## src/rtl/serial_adder.sv

```systemverilog
// -----------------------------------------------------------------------------
// serial_adder
//
// Bit-serial ripple adder: sum = a + b + cin, computed one bit per clock,
// LSB first, through a single full-adder cell and a carry flip-flop.
// Used as the low-area multi-cycle companion to the combinational add/sub
// cells. Feeding a=D, b=Y, cin=B_in recovers the minuend of a subtraction,
// which lets the datapath cross-check subtractor results.
//
// Parameters
//   WIDTH   operand/result width in bits (>= 1)
//
// Ports
//   clk     in   1      system clock, rising edge
//   reset   in   1      synchronous, active-high reset
//   start   in   1      request; operands sampled on the edge where start=1
//                       and the adder is not busy
//   a       in   WIDTH  operand A
//   b       in   WIDTH  operand B
//   cin     in   1      carry-in
//   busy    out  1      high while bits are being computed
//   done    out  1      one-cycle pulse; sum/cout valid from this cycle
//   sum     out  WIDTH  result; holds until the next accepted start
//   cout    out  1      carry out of bit WIDTH-1; holds with sum
//   ovf     out  1      two's-complement overflow (OVERFLOW_DETECT_EN only)
//
// Build option
//   OVERFLOW_DETECT_EN  when defined, adds the ovf port and its flop.
//
// FSM states
//   state  | meaning
//   S_IDLE | waiting for start, last result visible on sum/cout
//   S_RUN  | one bit computed per edge, busy=1
//   S_DONE | result just published, done=1; start here begins a new op
// -----------------------------------------------------------------------------
module serial_adder #(
  parameter int WIDTH = 8
) (
  input  logic             clk,
  input  logic             reset,
  input  logic             start,
  input  logic [WIDTH-1:0] a,
  input  logic [WIDTH-1:0] b,
  input  logic             cin,
  output logic             busy,
  output logic             done,
  output logic [WIDTH-1:0] sum,
  output logic             cout
`ifdef OVERFLOW_DETECT_EN
  ,
  output logic             ovf
`endif
);

  // A 1-bit counter is still needed when WIDTH=1 ($clog2(1) is 0).
  localparam int CNT_W = (WIDTH > 1) ? $clog2(WIDTH) : 1;
  localparam logic [CNT_W-1:0] CNT_LAST = CNT_W'(WIDTH - 1);

  typedef enum logic [1:0] {
    S_IDLE = 2'd0,
    S_RUN  = 2'd1,
    S_DONE = 2'd2
  } state_t;

  state_t state, state_nxt;

  logic [WIDTH-1:0] a_sh;
  logic [WIDTH-1:0] b_sh;
  logic [WIDTH-1:0] s_sh;
  logic [WIDTH-1:0] s_sh_nxt;
  logic             carry;
  logic             carry_nxt;
  logic             bit_s;
  logic [CNT_W-1:0] cnt;
  logic             last_bit;
  logic             accept;

  // ---------------------------------------------------------------------------
  // Full-adder cell and control decode
  // ---------------------------------------------------------------------------
  always_comb begin
    bit_s     = a_sh[0] ^ b_sh[0] ^ carry;
    carry_nxt = (a_sh[0] & b_sh[0]) | (a_sh[0] & carry) | (b_sh[0] & carry);
    // New bit enters at the MSB; written as a shift of the concatenation so
    // the same expression also covers WIDTH=1 (result is just bit_s).
    s_sh_nxt  = WIDTH'({bit_s, s_sh} >> 1);
    last_bit  = (cnt == CNT_LAST);
    // start is honoured in IDLE and DONE, never while bits are in flight.
    accept    = start && (state != S_RUN);
  end

  // ---------------------------------------------------------------------------
  // FSM: state register
  // ---------------------------------------------------------------------------
  always_ff @(posedge clk) begin
    if (reset) begin
      state <= S_IDLE;
    end else begin
      state <= state_nxt;
    end
  end

  // ---------------------------------------------------------------------------
  // FSM: next-state logic
  // ---------------------------------------------------------------------------
  always_comb begin
    state_nxt = state;
    case (state)
      S_IDLE: begin
        if (accept) begin
          state_nxt = S_RUN;
        end
      end
      S_RUN: begin
        if (last_bit) begin
          state_nxt = S_DONE;
        end
      end
      S_DONE: begin
        if (accept) begin
          state_nxt = S_RUN;
        end else begin
          state_nxt = S_IDLE;
        end
      end
      default: begin
        state_nxt = S_IDLE;
      end
    endcase
  end

  // ---------------------------------------------------------------------------
  // FSM: outputs, decoded from the registered state only
  // ---------------------------------------------------------------------------
  always_comb begin
    busy = (state == S_RUN);
    done = (state == S_DONE);
  end

  // ---------------------------------------------------------------------------
  // Datapath: operand/result shift registers, carry, bit counter
  // ---------------------------------------------------------------------------
  always_ff @(posedge clk) begin
    if (reset) begin
      a_sh  <= '0;
      b_sh  <= '0;
      s_sh  <= '0;
      carry <= 1'b0;
      cnt   <= '0;
    end else if (accept) begin
      a_sh  <= a;
      b_sh  <= b;
      carry <= cin;
      cnt   <= '0;
    end else if (state == S_RUN) begin
      a_sh  <= a_sh >> 1;
      b_sh  <= b_sh >> 1;
      s_sh  <= s_sh_nxt;
      carry <= carry_nxt;
      cnt   <= cnt + CNT_W'(1);
    end
  end

  // ---------------------------------------------------------------------------
  // Published result: only updated on the edge that enters DONE, so partial
  // bits never appear and the previous result stays visible while busy.
  // ---------------------------------------------------------------------------
  always_ff @(posedge clk) begin
    if (reset) begin
      sum  <= '0;
      cout <= 1'b0;
    end else if ((state == S_RUN) && last_bit) begin
      sum  <= s_sh_nxt;
      cout <= carry_nxt;
    end
  end

`ifdef OVERFLOW_DETECT_EN
  // On the MSB cycle, carry holds the carry into the MSB and carry_nxt the
  // carry out of it; their difference flags signed overflow.
  always_ff @(posedge clk) begin
    if (reset) begin
      ovf <= 1'b0;
    end else if ((state == S_RUN) && last_bit) begin
      ovf <= carry ^ carry_nxt;
    end
  end
`endif

endmodule

```

## config.mk

```make
export PLATFORM = ihp-sg13g2
export DESIGN_NAME = serial_adder
export DESIGN_NICKNAME = d
export VERILOG_FILES = /design/src/rtl/serial_adder.sv
export SDC_FILE = /design/constraint.sdc
export NUM_CORES = 1
export LEC_CHECK = 0
export ABC_AREA = 0
export BUFFER_PORTS_ARGS = -buffer_cell sg13g2_buf_2
export CORE_AREA = 22 22 103 114
export DETAILED_ROUTE_END_ITERATION = 12
export DIE_AREA = 0 0 125 136
export GPL_TIMING_DRIVEN = 0
export PLACE_DENSITY = 0.72
export SLEW_MARGIN = 20
export SYNTH_ARGS = -nofsm -noshare
export SYNTH_HDL_FRONTEND = slang
export SYNTH_SLANG_ARGS = --single-unit
export TNS_END_PERCENT = 100
```

## constraint.sdc

```tcl
create_clock -name clk -period 1.4 [get_ports clk]
set_input_delay 0.28 -clock clk [delete_from_list [all_inputs] [get_ports clk]]
set_output_delay 0.28 -clock clk [all_outputs]
set_load 0.005 [all_outputs]
```

# Yosys cells after proc, flatten, opt, wreduce, memory -nomap -nowiden
# Cells that the tools add are included.
# op_classes
n_addsub,1
n_eq_ne,6
n_mux,10
bitwise_logic,8
reduce_logical,7
# op_table
op,count
$mux 8,4
$pmux 2 s3,1
$mux 2,2
$ne 2x1->1 const B,2
$reduce_and 2->1,2
$add 3x1->3 const B,1
$and 1x1->1,3
$eq 3x3->1 const B,1
$mux 1,3
$eq 2x1->1 const B,1
$eq 2x2->1 const B,1
$logic_and 1x1->1,2
$logic_not 2->1,1
$ne 2x2->1 const B,1
$or 1x1->1,2
$reduce_bool 2->1,1
$reduce_or 2->1,1
$xor 1x1->1,2
$not 1->1,1
# totals
reg_bits,39
inputBits,20
out_inout_bits,11
word_cells,40

# Logic depth before layout (Yosys ltp)
# Gate-level depths: netlist of the first run.
# logic_depth
ltp_word,5
mapped_depth,7
depth_no_buf,5

# Worst setup path after synthesis of the first run
# No wires, ideal clock.
# synth_timing
path_kind,input -> register
start,input start
end,register a_sh[2]
setup_time_ps,127
arrival_time_ps,700
required_time_ps,1273
slack_ps,573
path_stages,4
path_buffers,1
cell_sequence,buf_1 mux2_1 nor2_1 nor3_1
# synth_via
elab_chain_cells,2
elab_cells_between_ends,3
classes_between,mux: 1; reduce/logical: 2
# synth_rtl
element,line,source
"start, declared",41,"input logic start,"
$logic_and 1x1->1 (*),89,accept = start && (state != S_RUN);
$mux 8 or $reduce_bool 2->1 (tied branches),-,
"end signal, assigned",156,a_sh <= a_sh >> 1;
"end, declared",67,logic [WIDTH-1:0] a_sh;
# Mark *: on every way between the ends. The rest lies on a longest branch, timed or not.
# A chain may end at the register's enable or synchronous reset.

# Worst setup path in the final report of the first run
# layout_timing
start,register state[1]
end,output busy
# layout_via
elab_chain_cells,1
# layout_rtl
element,line,source
"start, declared",65,"state_t state, state_nxt;"
"start signal, assigned",99,state <= state_nxt;
$eq 2x1->1,136,busy = (state == S_RUN);
"end, declared",45,"output logic busy,"
# No other way between the ends.

==> flow_summary.rst, run 1 <==
.. list-table::
   :header-rows: 1

   * - Metric
     - Value
   * - Length of the first detailed-routing pass in iterations
     - 4
   * - Wire length of the first global-routing pass
     - between 9 and 10 mm
   * - Arrival time of data at the critical path endpoint
     - 1.00 ns
   * - Count of boundary I/O pins
     - 31
   * - Placed wire-length estimate
     - ~4.8 mm
   * - Hold Path Class
     - primary input to flip-flop
   * - ANT nets after route
     - 0
   * - Sequential fraction of the synthesis area
     - 0.537
   * - Drt drc
     - 0
   * - Fraction of layout cells with a size suffix above 1
     - 0.257
   * - Final critical path time including I/O delays and setup
     - 1.28 ns
   * - Nature of the critical path endpoint
     - primary output
   * - Average instance area after synthesis
     - 18.0 um^2
   * - Status
     - finished clean
   * - Cell Count Post-Placement
     - approximately 270
   * - Endpoint required time on the critical path
     - ~1.1 ns
   * - Critical path peak fanout
     - 8
   * - Cell-internal power
     - about 0.0019 W
   * - Post-route clock period utilization
     - 0.913
   * - Highest Clock Rate
     - roughly 780 MHz
   * - Clock Tree Root
     - buf_4
   * - Clock input transition at the sequential cells of the worst setup and hold paths
     - ~0.040 ns
   * - WS Path Type
     - flip-flop to primary output
   * - Power per cell area
     - roughly 520 nW/um^2
   * - Portion of total power attributed to the clock network
     - 0.215
   * - Worst setup path start
     - state[1]$_SDFFE_PP0P_
   * - DR iter-0 viols
     - 74
   * - Vias in the first global route
     - 1,578
   * - Final Non-Filler Cells
     - ~280
   * - Reg2reg start
     - state[1]$_SDFFE_PP0P_
   * - Starting density of the core
     - 0.474
   * - Number of antenna violations at the first check in global routing
     - 0
   * - Worst slew slack as a fraction of its limit
     - 0.897
   * - Post-synthesis instance area
     - between 3000 and 4000 um^2
   * - Clock skew
     - 0.00576 ns
   * - Pins over their fanout limit
     - 0
   * - Routed WL per cell
     - 21.3 um
   * - Post-Syn Instances
     - around 190
   * - GRT overflow
     - 0
   * - Maximum buffer depth of the clock tree
     - 2
   * - Slew of the pin with the lowest slew margin
     - about 0.26 ns
   * - Clk sinks
     - 38
   * - Layout overhead on the synthesized area
     - 23.0%
   * - Number of input and output port buffers inserted
     - 29
   * - CTS H-tree depth
     - 3
   * - GP Congestion
     - 0.509
   * - Final count of hold timing violations
     - 0
   * - Die outline height
     - between 100 and 150 um
   * - Number of different library cells in the post-synthesis netlist
     - 25
   * - Width of the die
     - 125 um
   * - Final setup margin
     - 0.121 ns
   * - Placed Instance Area
     - approximately 4000 um^2
   * - Switching power total
     - about 0.00037 W
   * - Gate power share
     - 0.093
   * - Yosys warns
     - 1
   * - Number of vias per cell
     - 4.96
   * - CTS tree
     - built
   * - Count of max-cap constraint violations
     - 0
   * - DIE AREA
     - around 17,000 um^2
   * - Total power consumption of the routed design
     - around 0.0022 W
   * - Clock latency at the later pin of the worst-skew pair
     - ~0.23 ns
   * - Critical hold path startpoint
     - reset
   * - Number of hold-repair buffers added at the cts stage
     - 0
   * - Global-route total usage across every layer
     - 0.0545
   * - Routed wire length
     - around 6.0 mm
   * - Register share of total power
     - 0.692
   * - Final Setup Violations
     - 0
   * - IR Drop Worst-Case VDD
     - 5.02 mV
   * - Number of nets in the layout
     - 304
   * - Register bit total from synthesis
     - 38
   * - Post-Place Worst Slack
     - -0.0342 ns
   * - Static leakage
     - roughly 210 nW
   * - Final number of max-transition violations
     - 0
   * - CORE AREA
     - roughly 7300 um^2
   * - Count of vias placed by the detailed router
     - about 1,400
   * - Total clock buffers created by CTS
     - 9
   * - Kind of launch point of the worst setup path
     - flip-flop
   * - Count of inserted tapcells
     - 0
   * - Antenna diode count
     - 0
   * - Unrepaired setup endpoints after global routing
     - no
   * - Sw Ratio
     - 0.164
   * - Area of all placed cells without fillers
     - between 4000 and 5000 um^2
   * - Site row count
     - 24
   * - Maximum number of pins on one net before global-route repair
     - 9
[flip-flops by register name, summed over array words and instances, names as in the netlist]
signal	cells
a_sh	8
b_sh	8
carry	1
sum	8
cnt	3
cout	1
state	2
s_sh	7
[final cells by class]
cell class,count,area (um^2)
buffer,13,174
clock buffer,9,131
clock inverter,2,10.9
fill,409,3050
inverter,2,16.3
multi-input combinational,139,1410
sequential,38,1860
tie,38,276
timing repair buffer,43,388
[power groups by stage]
stage          sequential (W)  clock [W]  combinational (W)
5_1_grt               0.00155   0.000544           0.000233
6_report              0.00155   0.000480           0.000208
3_3_place_gp          0.00156          0           0.000186
4_1_cts               0.00155   0.000498           0.000205
3_5_place_dp          0.00157          0           0.000202
2_1_floorplan         0.00156          0           0.000144
[worst max-delay path, cell delays in order, from the launching register on]
cell and delay (ns):
dfrbpq_1 0.18, nand2b_2 0.09, buf_8 0.07, buf_4 0.11, inv_4 0.03, buf_8 0.07
buf_8 0.08, buf_8 0.07, buf_2 0.07
[cells in the mapped netlist, drive strengths merged]
cell | count | area [um^2]
buf | 13 | 174
or2 | 1 | 9.07
a22oi | 1 | 10.8
tiehi | 1 | 7.26
a21oi | 20 | 225
nor2 | 38 | 283
mux2 | 15 | 272
nor3 | 18 | 192
inv | 2 | 16.3
xnor2 | 3 | 43.5
nor2b | 3 | 27.2
o21ai | 2 | 18.1
nand3b | 2 | 25.4
nand3 | 1 | 9.07
nand2b | 1 | 14.5
nand2 | 34 | 276
dfrbpq | 38 | 1860
[cells in the final DEF (no fill, tap or decap)]
cell type	Yosys	routed
mux2_1	15	15
a22oi_1	1	1
nor2_2	2	2
o21ai_1	2	2
dfrbpq_1	38	38
nor2_1	36	36
inv_4	1	1
buf_4	1	11
nand2b_2	1	1
nor2b_1	3	3
buf_1	4	16
a21oi_1	12	12
buf_2	4	33
a21oi_2	8	8
nor3_1	14	14
inv_1	1	3
nand2_1	26	26
nand2_2	8	8
buf_8	4	5
nand3_1	1	1
nand3b_1	2	2
nor3_2	4	4
tiehi	1	38
xnor2_1	3	3
or2_1	1	1
[path summary, 6_finish.rpt]
kind	cells past startpoint	slack, ns	end
worst min-delay path	2	0.20	b_sh[1]$_SDFFE_PP0P_
worst min register to register	2	0.30	sum[3]$_SDFFE_PP0P_
worst max register to register	10	0.22	b_sh[4]$_SDFFE_PP0P_
worst max-delay path	8	0.12	busy
[metal layers]
| metal | routed length, um | track usage |
|---|---|---|
| Metal2 | 3370 | 0.148 |
| Metal3 | 2590 | 0.0802 |
| Metal5 | 0 | 0 |
| Metal4 | 88 | 0 |
[per-stage QoR]
| step | utilization | hold WS [ns] | TNS, ns |
|---|---|---|---|
| after floorplan | - | 0.278 | 0 |
| final | 0.583 | 0.204 | 0 |
| after global routing | 0.583 | 0.186 | 0 |
| after global placement | 0.546 | 0.285 | 0 |
| after detailed placement | 0.560 | 0.289 | -0.149 |
| after CTS | 0.581 | 0.190 | 0 |
[repair_timing]
action / in CTS / in global routing
cloned: 0 / 0
setup buffers: 0 / 0
resized for setup: 3 / 2
hold endpoints to repair: 0 / 0
endpoints found under the setup margin: 15 / 2
[kinds of logic after synthesis]
logic type	count (synthesis)	synth area share
simple gates	98	0.241
flops	38	0.537
compound gates	23	0.0733
mux	15	0.0785
buf+inv	15	0.0550
xor+xnor	3	0.0126
other cells	1	0.00209
Power figures use the tool's default switching activity.
==> inputs of run 2 (changes only) <==
--- a/config.mk
+++ b/config.mk
@@ -6,12 +6,14 @@
 export NUM_CORES = 1
 export LEC_CHECK = 0
 export ABC_AREA = 0
+export ABC_CLOCK_PERIOD_IN_PS = 1400
 export BUFFER_PORTS_ARGS = -buffer_cell sg13g2_buf_2
 export CORE_AREA = 22 22 103 114
 export DETAILED_ROUTE_END_ITERATION = 12
 export DIE_AREA = 0 0 125 136
 export GPL_TIMING_DRIVEN = 0
 export PLACE_DENSITY = 0.72
+export REMOVE_ABC_BUFFERS = 1
 export SLEW_MARGIN = 20
 export SYNTH_ARGS = -nofsm -noshare
 export SYNTH_HDL_FRONTEND = slang
==> flow_summary.rst, run 2 (synthesis results as in run 1) <==
.. list-table::
   :header-rows: 1

   * - Metric
     - Value
   * - Status
     - finished clean
   * - Count of vias placed by the detailed router
     - 1,368 (-3.0%)
   * - Total clock buffers created by CTS
     - 9 (unchanged)
   * - Final sum of negative setup slack
     - 0 ns (unchanged)
   * - GP Congestion
     - 0.509 (about the same)
   * - IR Drop Worst-Case VDD
     - 10.4 mV (+110%)
   * - WS Path Type
     - flip-flop to primary output
   * - Switching power total
     - 0.000364 W (-0.89%)
   * - Clk sinks
     - 38 (unchanged)
   * - Nature of the critical path endpoint
     - primary output
   * - Unrepaired setup endpoints after global routing
     - no
   * - Post-CTS Repair Setup Buffers
     - 0 (unchanged)
   * - Slew of the pin with the lowest slew margin
     - 0.250 ns (-0.00747 ns)
   * - Critical path peak fanout
     - 8 (unchanged)
   * - Clock skew
     - 0.00195 ns (-0.00382 ns)
   * - Number of vias per cell
     - 4.94 (-0.53%)
   * - Hold Path Class
     - primary input to flip-flop
   * - Count of max-cap constraint violations
     - 0 (unchanged)
   * - Total power consumption of the routed design
     - 0.00222 W (-0.83%)
   * - Largest regs
     - a_sh x8, b_sh x8, sum x8
   * - Worst slew slack as a fraction of its limit
     - 0.900 (+0.00298)
   * - Portion of total power attributed to the clock network
     - 0.218 (+0.003)
   * - Vias in the first global route
     - 1,556 (-1.4%)
   * - Clock input transition at the sequential cells of the worst setup and hold paths
     - 0.04 ns (about the same)
   * - Count of fill cells added during filler insertion
     - 413 (+0.98%)
   * - Length of the first detailed-routing pass in iterations
     - 4 (unchanged)
   * - Final critical path time including I/O delays and setup
     - 1.20 ns (-0.0791 ns)
   * - Post-route clock period utilization
     - 0.857 (-0.0565)
   * - Sw Ratio
     - 0.164 (about the same)
   * - Number of nets in the layout
     - 297 (-2.3%)
   * - Highest Clock Rate
     - 834 MHz (+6.6%)
   * - DR iter-0 viols
     - 54 (-27%)
   * - GRT overflow
     - 0 (unchanged)
   * - Placed wire-length estimate
     - 4.41 mm (-8.8%)
   * - DIE AREA
     - 17,000 um^2 (unchanged)
   * - Placed Instance Area
     - 3980 um^2 (-3.0%)
   * - Kind of launch point of the worst setup path
     - flip-flop
   * - Arrival time of data at the critical path endpoint
     - 0.92 ns (-0.08 ns)
   * - Fraction of layout cells with a size suffix above 1
     - 0.238 (-0.0188)
   * - Pins over their fanout limit
     - 0 (unchanged)
   * - Final number of max-transition violations
     - 0 (unchanged)
   * - Cell-internal power
     - 0.00185 W (-0.82%)
   * - Wire length of the first global-routing pass
     - 9.40 mm (-5.4%)
   * - Register share of total power
     - 0.698 (+0.006)
   * - Maximum buffer depth of the clock tree
     - 2 (unchanged)
   * - ANT nets after route
     - 0 (unchanged)
   * - Final count of hold timing violations
     - 0 (unchanged)
   * - Global-route total usage across every layer
     - 0.0513 (-0.00323)
   * - Site row count
     - 24 (unchanged)
   * - Most frequent cells in the layout
     - 38 x dfrbpq_1, 38 x tiehi, 36 x nor2_1
   * - Final Setup Violations
     - 0 (unchanged)
   * - Clock latency at the later pin of the worst-skew pair
     - 0.23 ns (about the same)
   * - Die outline height
     - 136 um (unchanged)
   * - Gate power share
     - 0.085 (-0.008)
   * - Number of input and output port buffers inserted
     - 30 (+3.4%)
   * - CTS tree
     - built
   * - Routed wire length
     - 5.66 mm (-6.4%)
   * - Width of the die
     - 125 um (unchanged)
   * - Count of inserted tapcells
     - 0 (unchanged)
   * - Static leakage
     - 216 nW (+2.9%)
   * - Count of boundary I/O pins
     - 31 (unchanged)
   * - Starting density of the core
     - 0.474 (unchanged)
   * - Clock Tree Root
     - buf_4
   * - Number of antenna violations at the first check in global routing
     - 0 (unchanged)
   * - Power per cell area
     - 534 nW/um^2 (+1.9%)
   * - Drt drc
     - 0 (unchanged)
   * - CORE AREA
     - 7320 um^2 (unchanged)
   * - CTS H-tree depth
     - 3 (unchanged)
   * - Maximum number of pins on one net before global-route repair
     - 9 (unchanged)
   * - Area of all placed cells without fillers
     - 4150 um^2 (-2.6%)
   * - Layout overhead on the synthesized area
     - 19.8%
   * - Antenna diode count
     - 0 (unchanged)
   * - Number of hold-repair buffers added at the cts stage
     - 0 (unchanged)
   * - Routed WL per cell
     - 20.4 um (-4.1%)
   * - Endpoint required time on the critical path
     - 1.12 ns (about the same)
[run 2: cell count changes in the layout (fill, tap and decap cells not counted)]
cell,delta
buf_8,-3
buf_2,-3
buf_4,-1
[run 2: layer usage]
metal	vias up	routed length (um)	track usage	share of wire
Metal5	-	0	0	0
Metal2	565	3090	0.133	0.55
Metal1	794	-	-	-
Metal4	0	26	0	0.0046
Metal3	9	2540	0.0796	0.45
[run 2: path summary, 6_finish.rpt]
kind                         startpoint                    to  slack (ns)  depth (start not counted)
hold / removal                     a[7]  a_sh[7]$_SDFFE_PP0P_        0.25                          3
hold reg to reg     sum[6]$_SDFFE_PP0P_   sum[6]$_SDFFE_PP0P_        0.30                          2
setup / recovery  state[1]$_SDFFE_PP0P_                  busy        0.20                          6
setup reg to reg  state[1]$_SDFFE_PP0P_   sum[0]$_SDFFE_PP0P_        0.32                          6
[run 2: power groups by stage]
| stage | combinational (W) | sequential (W) | clock [W] |
|---|---|---|---|
| after floorplan | 0.000107 | 0.00156 | 0 |
| after global placement | 0.000158 | 0.00156 | 0 |
| after detailed placement | 0.000178 | 0.00157 | 0 |
| after CTS | 0.000183 | 0.00155 | 0.000501 |
| after global routing | 0.000210 | 0.00155 | 0.000540 |
| final | 0.000188 | 0.00155 | 0.000483 |
[run 2: layout make-up]
cell class                 instances  area, um^2  area share
sequential                        38        1860       0.448
clock inverter                     2        10.9     0.00262
timing repair buffer              49         450       0.108
tie                               38         276      0.0664
multi-input combinational        139        1410       0.339
clock buffer                       9         131      0.0315
inverter                           2        16.3     0.00393
[run 2: stage by stage]
step / utilization / cells / hold slack, ns / worst slack, ns
after global routing: 0.567 / 277 / 0.236 / 0.120
after global placement: 0.524 / 247 / 0.286 / 0.145
after floorplan: - / 217 / 0.271 / 0.422
after CTS: 0.566 / 278 / 0.233 / 0.0179
after detailed placement: 0.544 / 267 / 0.289 / 0.0260
final: 0.567 / 277 / 0.247 / 0.200
[run 2: critical path, cell delays in order (launching register included)]
cell,delay (ns)
dfrbpq_1,0.18
nand2b_2,0.12
buf_4,0.12
buf_8,0.09
inv_4,0.04
buf_8,0.08
buf_2,0.07
[run 2: repair_timing]
| action | in CTS | in global routing |
|---|---|---|
| endpoints found under the setup margin | 1 | 1 |
| gates resized for setup | 6 | 2 |
| pin swaps | 0 | 0 |
==> inputs of run 3 (changes only) <==
--- a/config.mk
+++ b/config.mk
@@ -12,7 +12,7 @@
 export DETAILED_ROUTE_END_ITERATION = 12
 export DIE_AREA = 0 0 125 136
 export GPL_TIMING_DRIVEN = 0
-export PLACE_DENSITY = 0.72
+export PLACE_DENSITY = 0.71
 export REMOVE_ABC_BUFFERS = 1
 export SLEW_MARGIN = 20
 export SYNTH_ARGS = -nofsm -noshare
==> flow_summary.rst, run 3 (synthesis results as in run 1) <==
.. list-table::
   :header-rows: 1

   * - Metric
     - Value
   * - Cell-internal power
     - 0.00185 W (-0.17%)
   * - Slowest cell on crit path
     - dfrbpq_1
   * - Cell Count Post-Placement
     - 268 (+0.37%)
   * - Number of vias per cell
     - 5.03 (+1.8%)
   * - Number of nets in the layout
     - 298 (+0.34%)
   * - Maximum cell stage delay along the critical path
     - 0.17 ns (about the same)
   * - Length of the first detailed-routing pass in iterations
     - 4 (unchanged)
   * - Critical hold path startpoint
     - b[7]
   * - Top cell family by delay on the critical path
     - buffers and inverters
   * - Flop2flop setup slack
     - 0.26 ns (-0.06 ns)
   * - Core utilization of the finished layout
     - 0.566 (-0.00124)
   * - CTS H-tree depth
     - 3 (unchanged)
   * - Critical path peak fanout
     - 8 (unchanged)
   * - Total clock buffers created by CTS
     - 9 (unchanged)
   * - Count of inserted tapcells
     - 0 (unchanged)
   * - Final count of hold timing violations
     - 0 (unchanged)
   * - Clock latency at the later pin of the worst-skew pair
     - 0.23 ns (about the same)
   * - Number of hold-repair buffers added at the cts stage
     - 0 (unchanged)
   * - Portion of total power attributed to the clock network
     - 0.220 (+0.002)
   * - Placed wire-length estimate
     - 4.47 mm (+1.5%)
   * - Final number of max-transition violations
     - 0 (unchanged)
   * - GRT overflow
     - 0 (unchanged)
   * - Final Setup Violations
     - 0 (unchanged)
   * - DIE AREA
     - 17,000 um^2 (unchanged)
   * - Kind of launch point of the worst setup path
     - flip-flop
   * - Die outline height
     - 136 um (unchanged)
   * - Gate power share
     - 0.083 (-0.002)
   * - Slew of the pin with the lowest slew margin
     - 0.256 ns (+0.00512 ns)
   * - Reg2reg start
     - state[1]$_SDFFE_PP0P_
   * - Clk sinks
     - 38 (unchanged)
   * - Final critical path time including I/O delays and setup
     - 1.25 ns (+0.0539 ns)
   * - Starting density of the core
     - 0.474 (unchanged)
   * - GP Congestion
     - 0.503 (-1.2%)
   * - Clock skew
     - 0.00255 ns (+0.000606 ns)
   * - Count of boundary I/O pins
     - 31 (unchanged)
   * - Cell-by-cell listing of the critical path
     - nand2b_2 > buf_8 > inv_4 > buf_1 > buf_4 > buf_2
   * - Global-route total usage across every layer
     - 0.0528 (+0.00152)
   * - Maximum number of pins on one net before global-route repair
     - 9 (unchanged)
   * - Register share of total power
     - 0.696 (-0.002)
   * - Count of max-cap constraint violations
     - 0 (unchanged)
   * - Clock Tree Root
     - buf_4
   * - Clock input transition at the sequential cells of the worst setup and hold paths
     - 0.04 ns (about the same)
   * - Antenna diode count
     - 0 (unchanged)
   * - Switching power total
     - 0.000371 W (+1.9%)
   * - CTS tree
     - built
   * - Layout overhead on the synthesized area
     - 19.5%
   * - Number of cell instances on the worst register-to-register path
     - 6 (unchanged)
   * - Routed WL per cell
     - 21.1 um (+3.2%)
   * - Power per cell area
     - 537 nW/um^2 (+0.40%)
   * - Final setup margin
     - 0.147 ns (-0.0539 ns)
   * - Post-Place Worst Slack
     - 0.166 ns (+0.140 ns)
   * - Unrepaired setup endpoints after global routing
     - no
   * - Arrival time of data at the critical path endpoint
     - 0.97 ns (+0.05 ns)
   * - Worst setup path start
     - state[1]$_SDFFE_PP0P_
   * - Final sum of negative setup slack
     - 0 ns (unchanged)
   * - Post-route clock period utilization
     - 0.895 (+0.0385)
   * - Hold Path Class
     - primary input to flip-flop
   * - Vias in the first global route
     - 1,545 (-0.71%)
   * - Sw Ratio
     - 0.167 (+0.00289)
   * - Most frequent cells in the layout
     - 38 x dfrbpq_1, 38 x tiehi, 36 x nor2_1
   * - Largest regs
     - a_sh x8, b_sh x8, sum x8
   * - IR Drop Worst-Case VDD
     - 5.19 mV (-50%)
   * - Hold path cells
     - 3 (unchanged)
   * - Worst slew slack as a fraction of its limit
     - 0.898 (-0.00204)
   * - Highest Clock Rate
     - 798 MHz (-4.3%)
   * - DR iter-0 viols
     - 94 (+74%)
   * - Post-CTS Repair Setup Buffers
     - 0 (unchanged)
   * - Number of antenna violations at the first check in global routing
     - 0 (unchanged)
   * - Number of gates resized after CTS
     - 2 (-4)
   * - ANT nets after route
     - 0 (unchanged)
   * - Wire length of the first global-routing pass
     - 9.60 mm (+2.1%)
   * - Worst hold slack across all endpoints
     - 0.246 ns (-0.000462 ns)
   * - Width of the die
     - 125 um (unchanged)
   * - Static leakage
     - 213 nW (-1.5%)
   * - Site row count
     - 24 (unchanged)
   * - CORE AREA
     - 7320 um^2 (unchanged)
   * - Count of vias placed by the detailed router
     - 1,397 (+2.1%)
   * - Maximum buffer depth of the clock tree
     - 2 (unchanged)
   * - Endpoint required time on the critical path
     - 1.12 ns (about the same)
   * - Nature of the critical path endpoint
     - primary output
   * - Critical path buffer and inverter count
     - 5 (unchanged)
   * - Final Non-Filler Cells
     - 278 (+0.36%)
   * - Pins over their fanout limit
     - 0 (unchanged)
   * - Status
     - finished clean
   * - Drt drc
     - 0 (unchanged)
   * - Routed wire length
     - 5.86 mm (+3.6%)
   * - Critical Path Stages
     - 6 (unchanged)
   * - Fraction of layout cells with a size suffix above 1
     - 0.234 (-0.00445)
   * - WS Path Type
     - flip-flop to primary output
   * - Number of input and output port buffers inserted
     - 30 (unchanged)
==> run 3: layout make-up <==
type                            count  area (um^2)
Clock buffer                        9          131
Multi-Input combinational cell    139         1410
Sequential cell                    38         1860
Inverter                            2         16.3
Timing Repair Buffer               50          441
Tie cell                           38          276
Fill cell                         422         3170
Clock inverter                      2         10.9
==> run 3: path summary, 6_finish.rpt <==
| path | to |
|---|---|
| hold / removal | b_sh[7]$_SDFFE_PP0P_ |
| setup / recovery | busy |
| setup reg to reg | sum[5]$_SDFFE_PP0P_ |
| hold reg to reg | sum[6]$_SDFFE_PP0P_ |
==> run 3: metal layers <==
| layer | vias to the layer above | routed length [um] | GRT usage |
|---|---|---|---|
| Metal5 | - | 0 | 0 |
| Metal3 | 17 | 2560 | 0.0798 |
| Metal2 | 581 | 3230 | 0.140 |
| Metal1 | 799 | - | - |
| Metal4 | 0 | 71 | 0 |
==> run 3: worst register-to-register path, stage delays in order (launching register included) <==
cell,delay (ns)
dfrbpq_1,0.18
nand2b_2,0.11
buf_1,0.15
or2_1,0.15
buf_1,0.25
nand2_2,0.10
a21oi_2,0.07
==> run 3: through the flow <==
step,power (W),cell area [um^2]
after global placement,0.00172,3830
after detailed placement,0.00174,3980
after floorplan,0.00167,3560
final,0.00222,4140
after CTS,0.00224,4130
after global routing,0.00232,4140
==> run 3: power by group through the flow <==
stage          Sequential, W  Combinational, W  Clock [W]
2_1_floorplan        0.00156          0.000107          0
3_3_place_gp         0.00156          0.000159          0
3_5_place_dp         0.00157          0.000179          0
4_1_cts              0.00155          0.000180   0.000510
5_1_grt              0.00155          0.000207   0.000560
6_report             0.00155          0.000185   0.000489
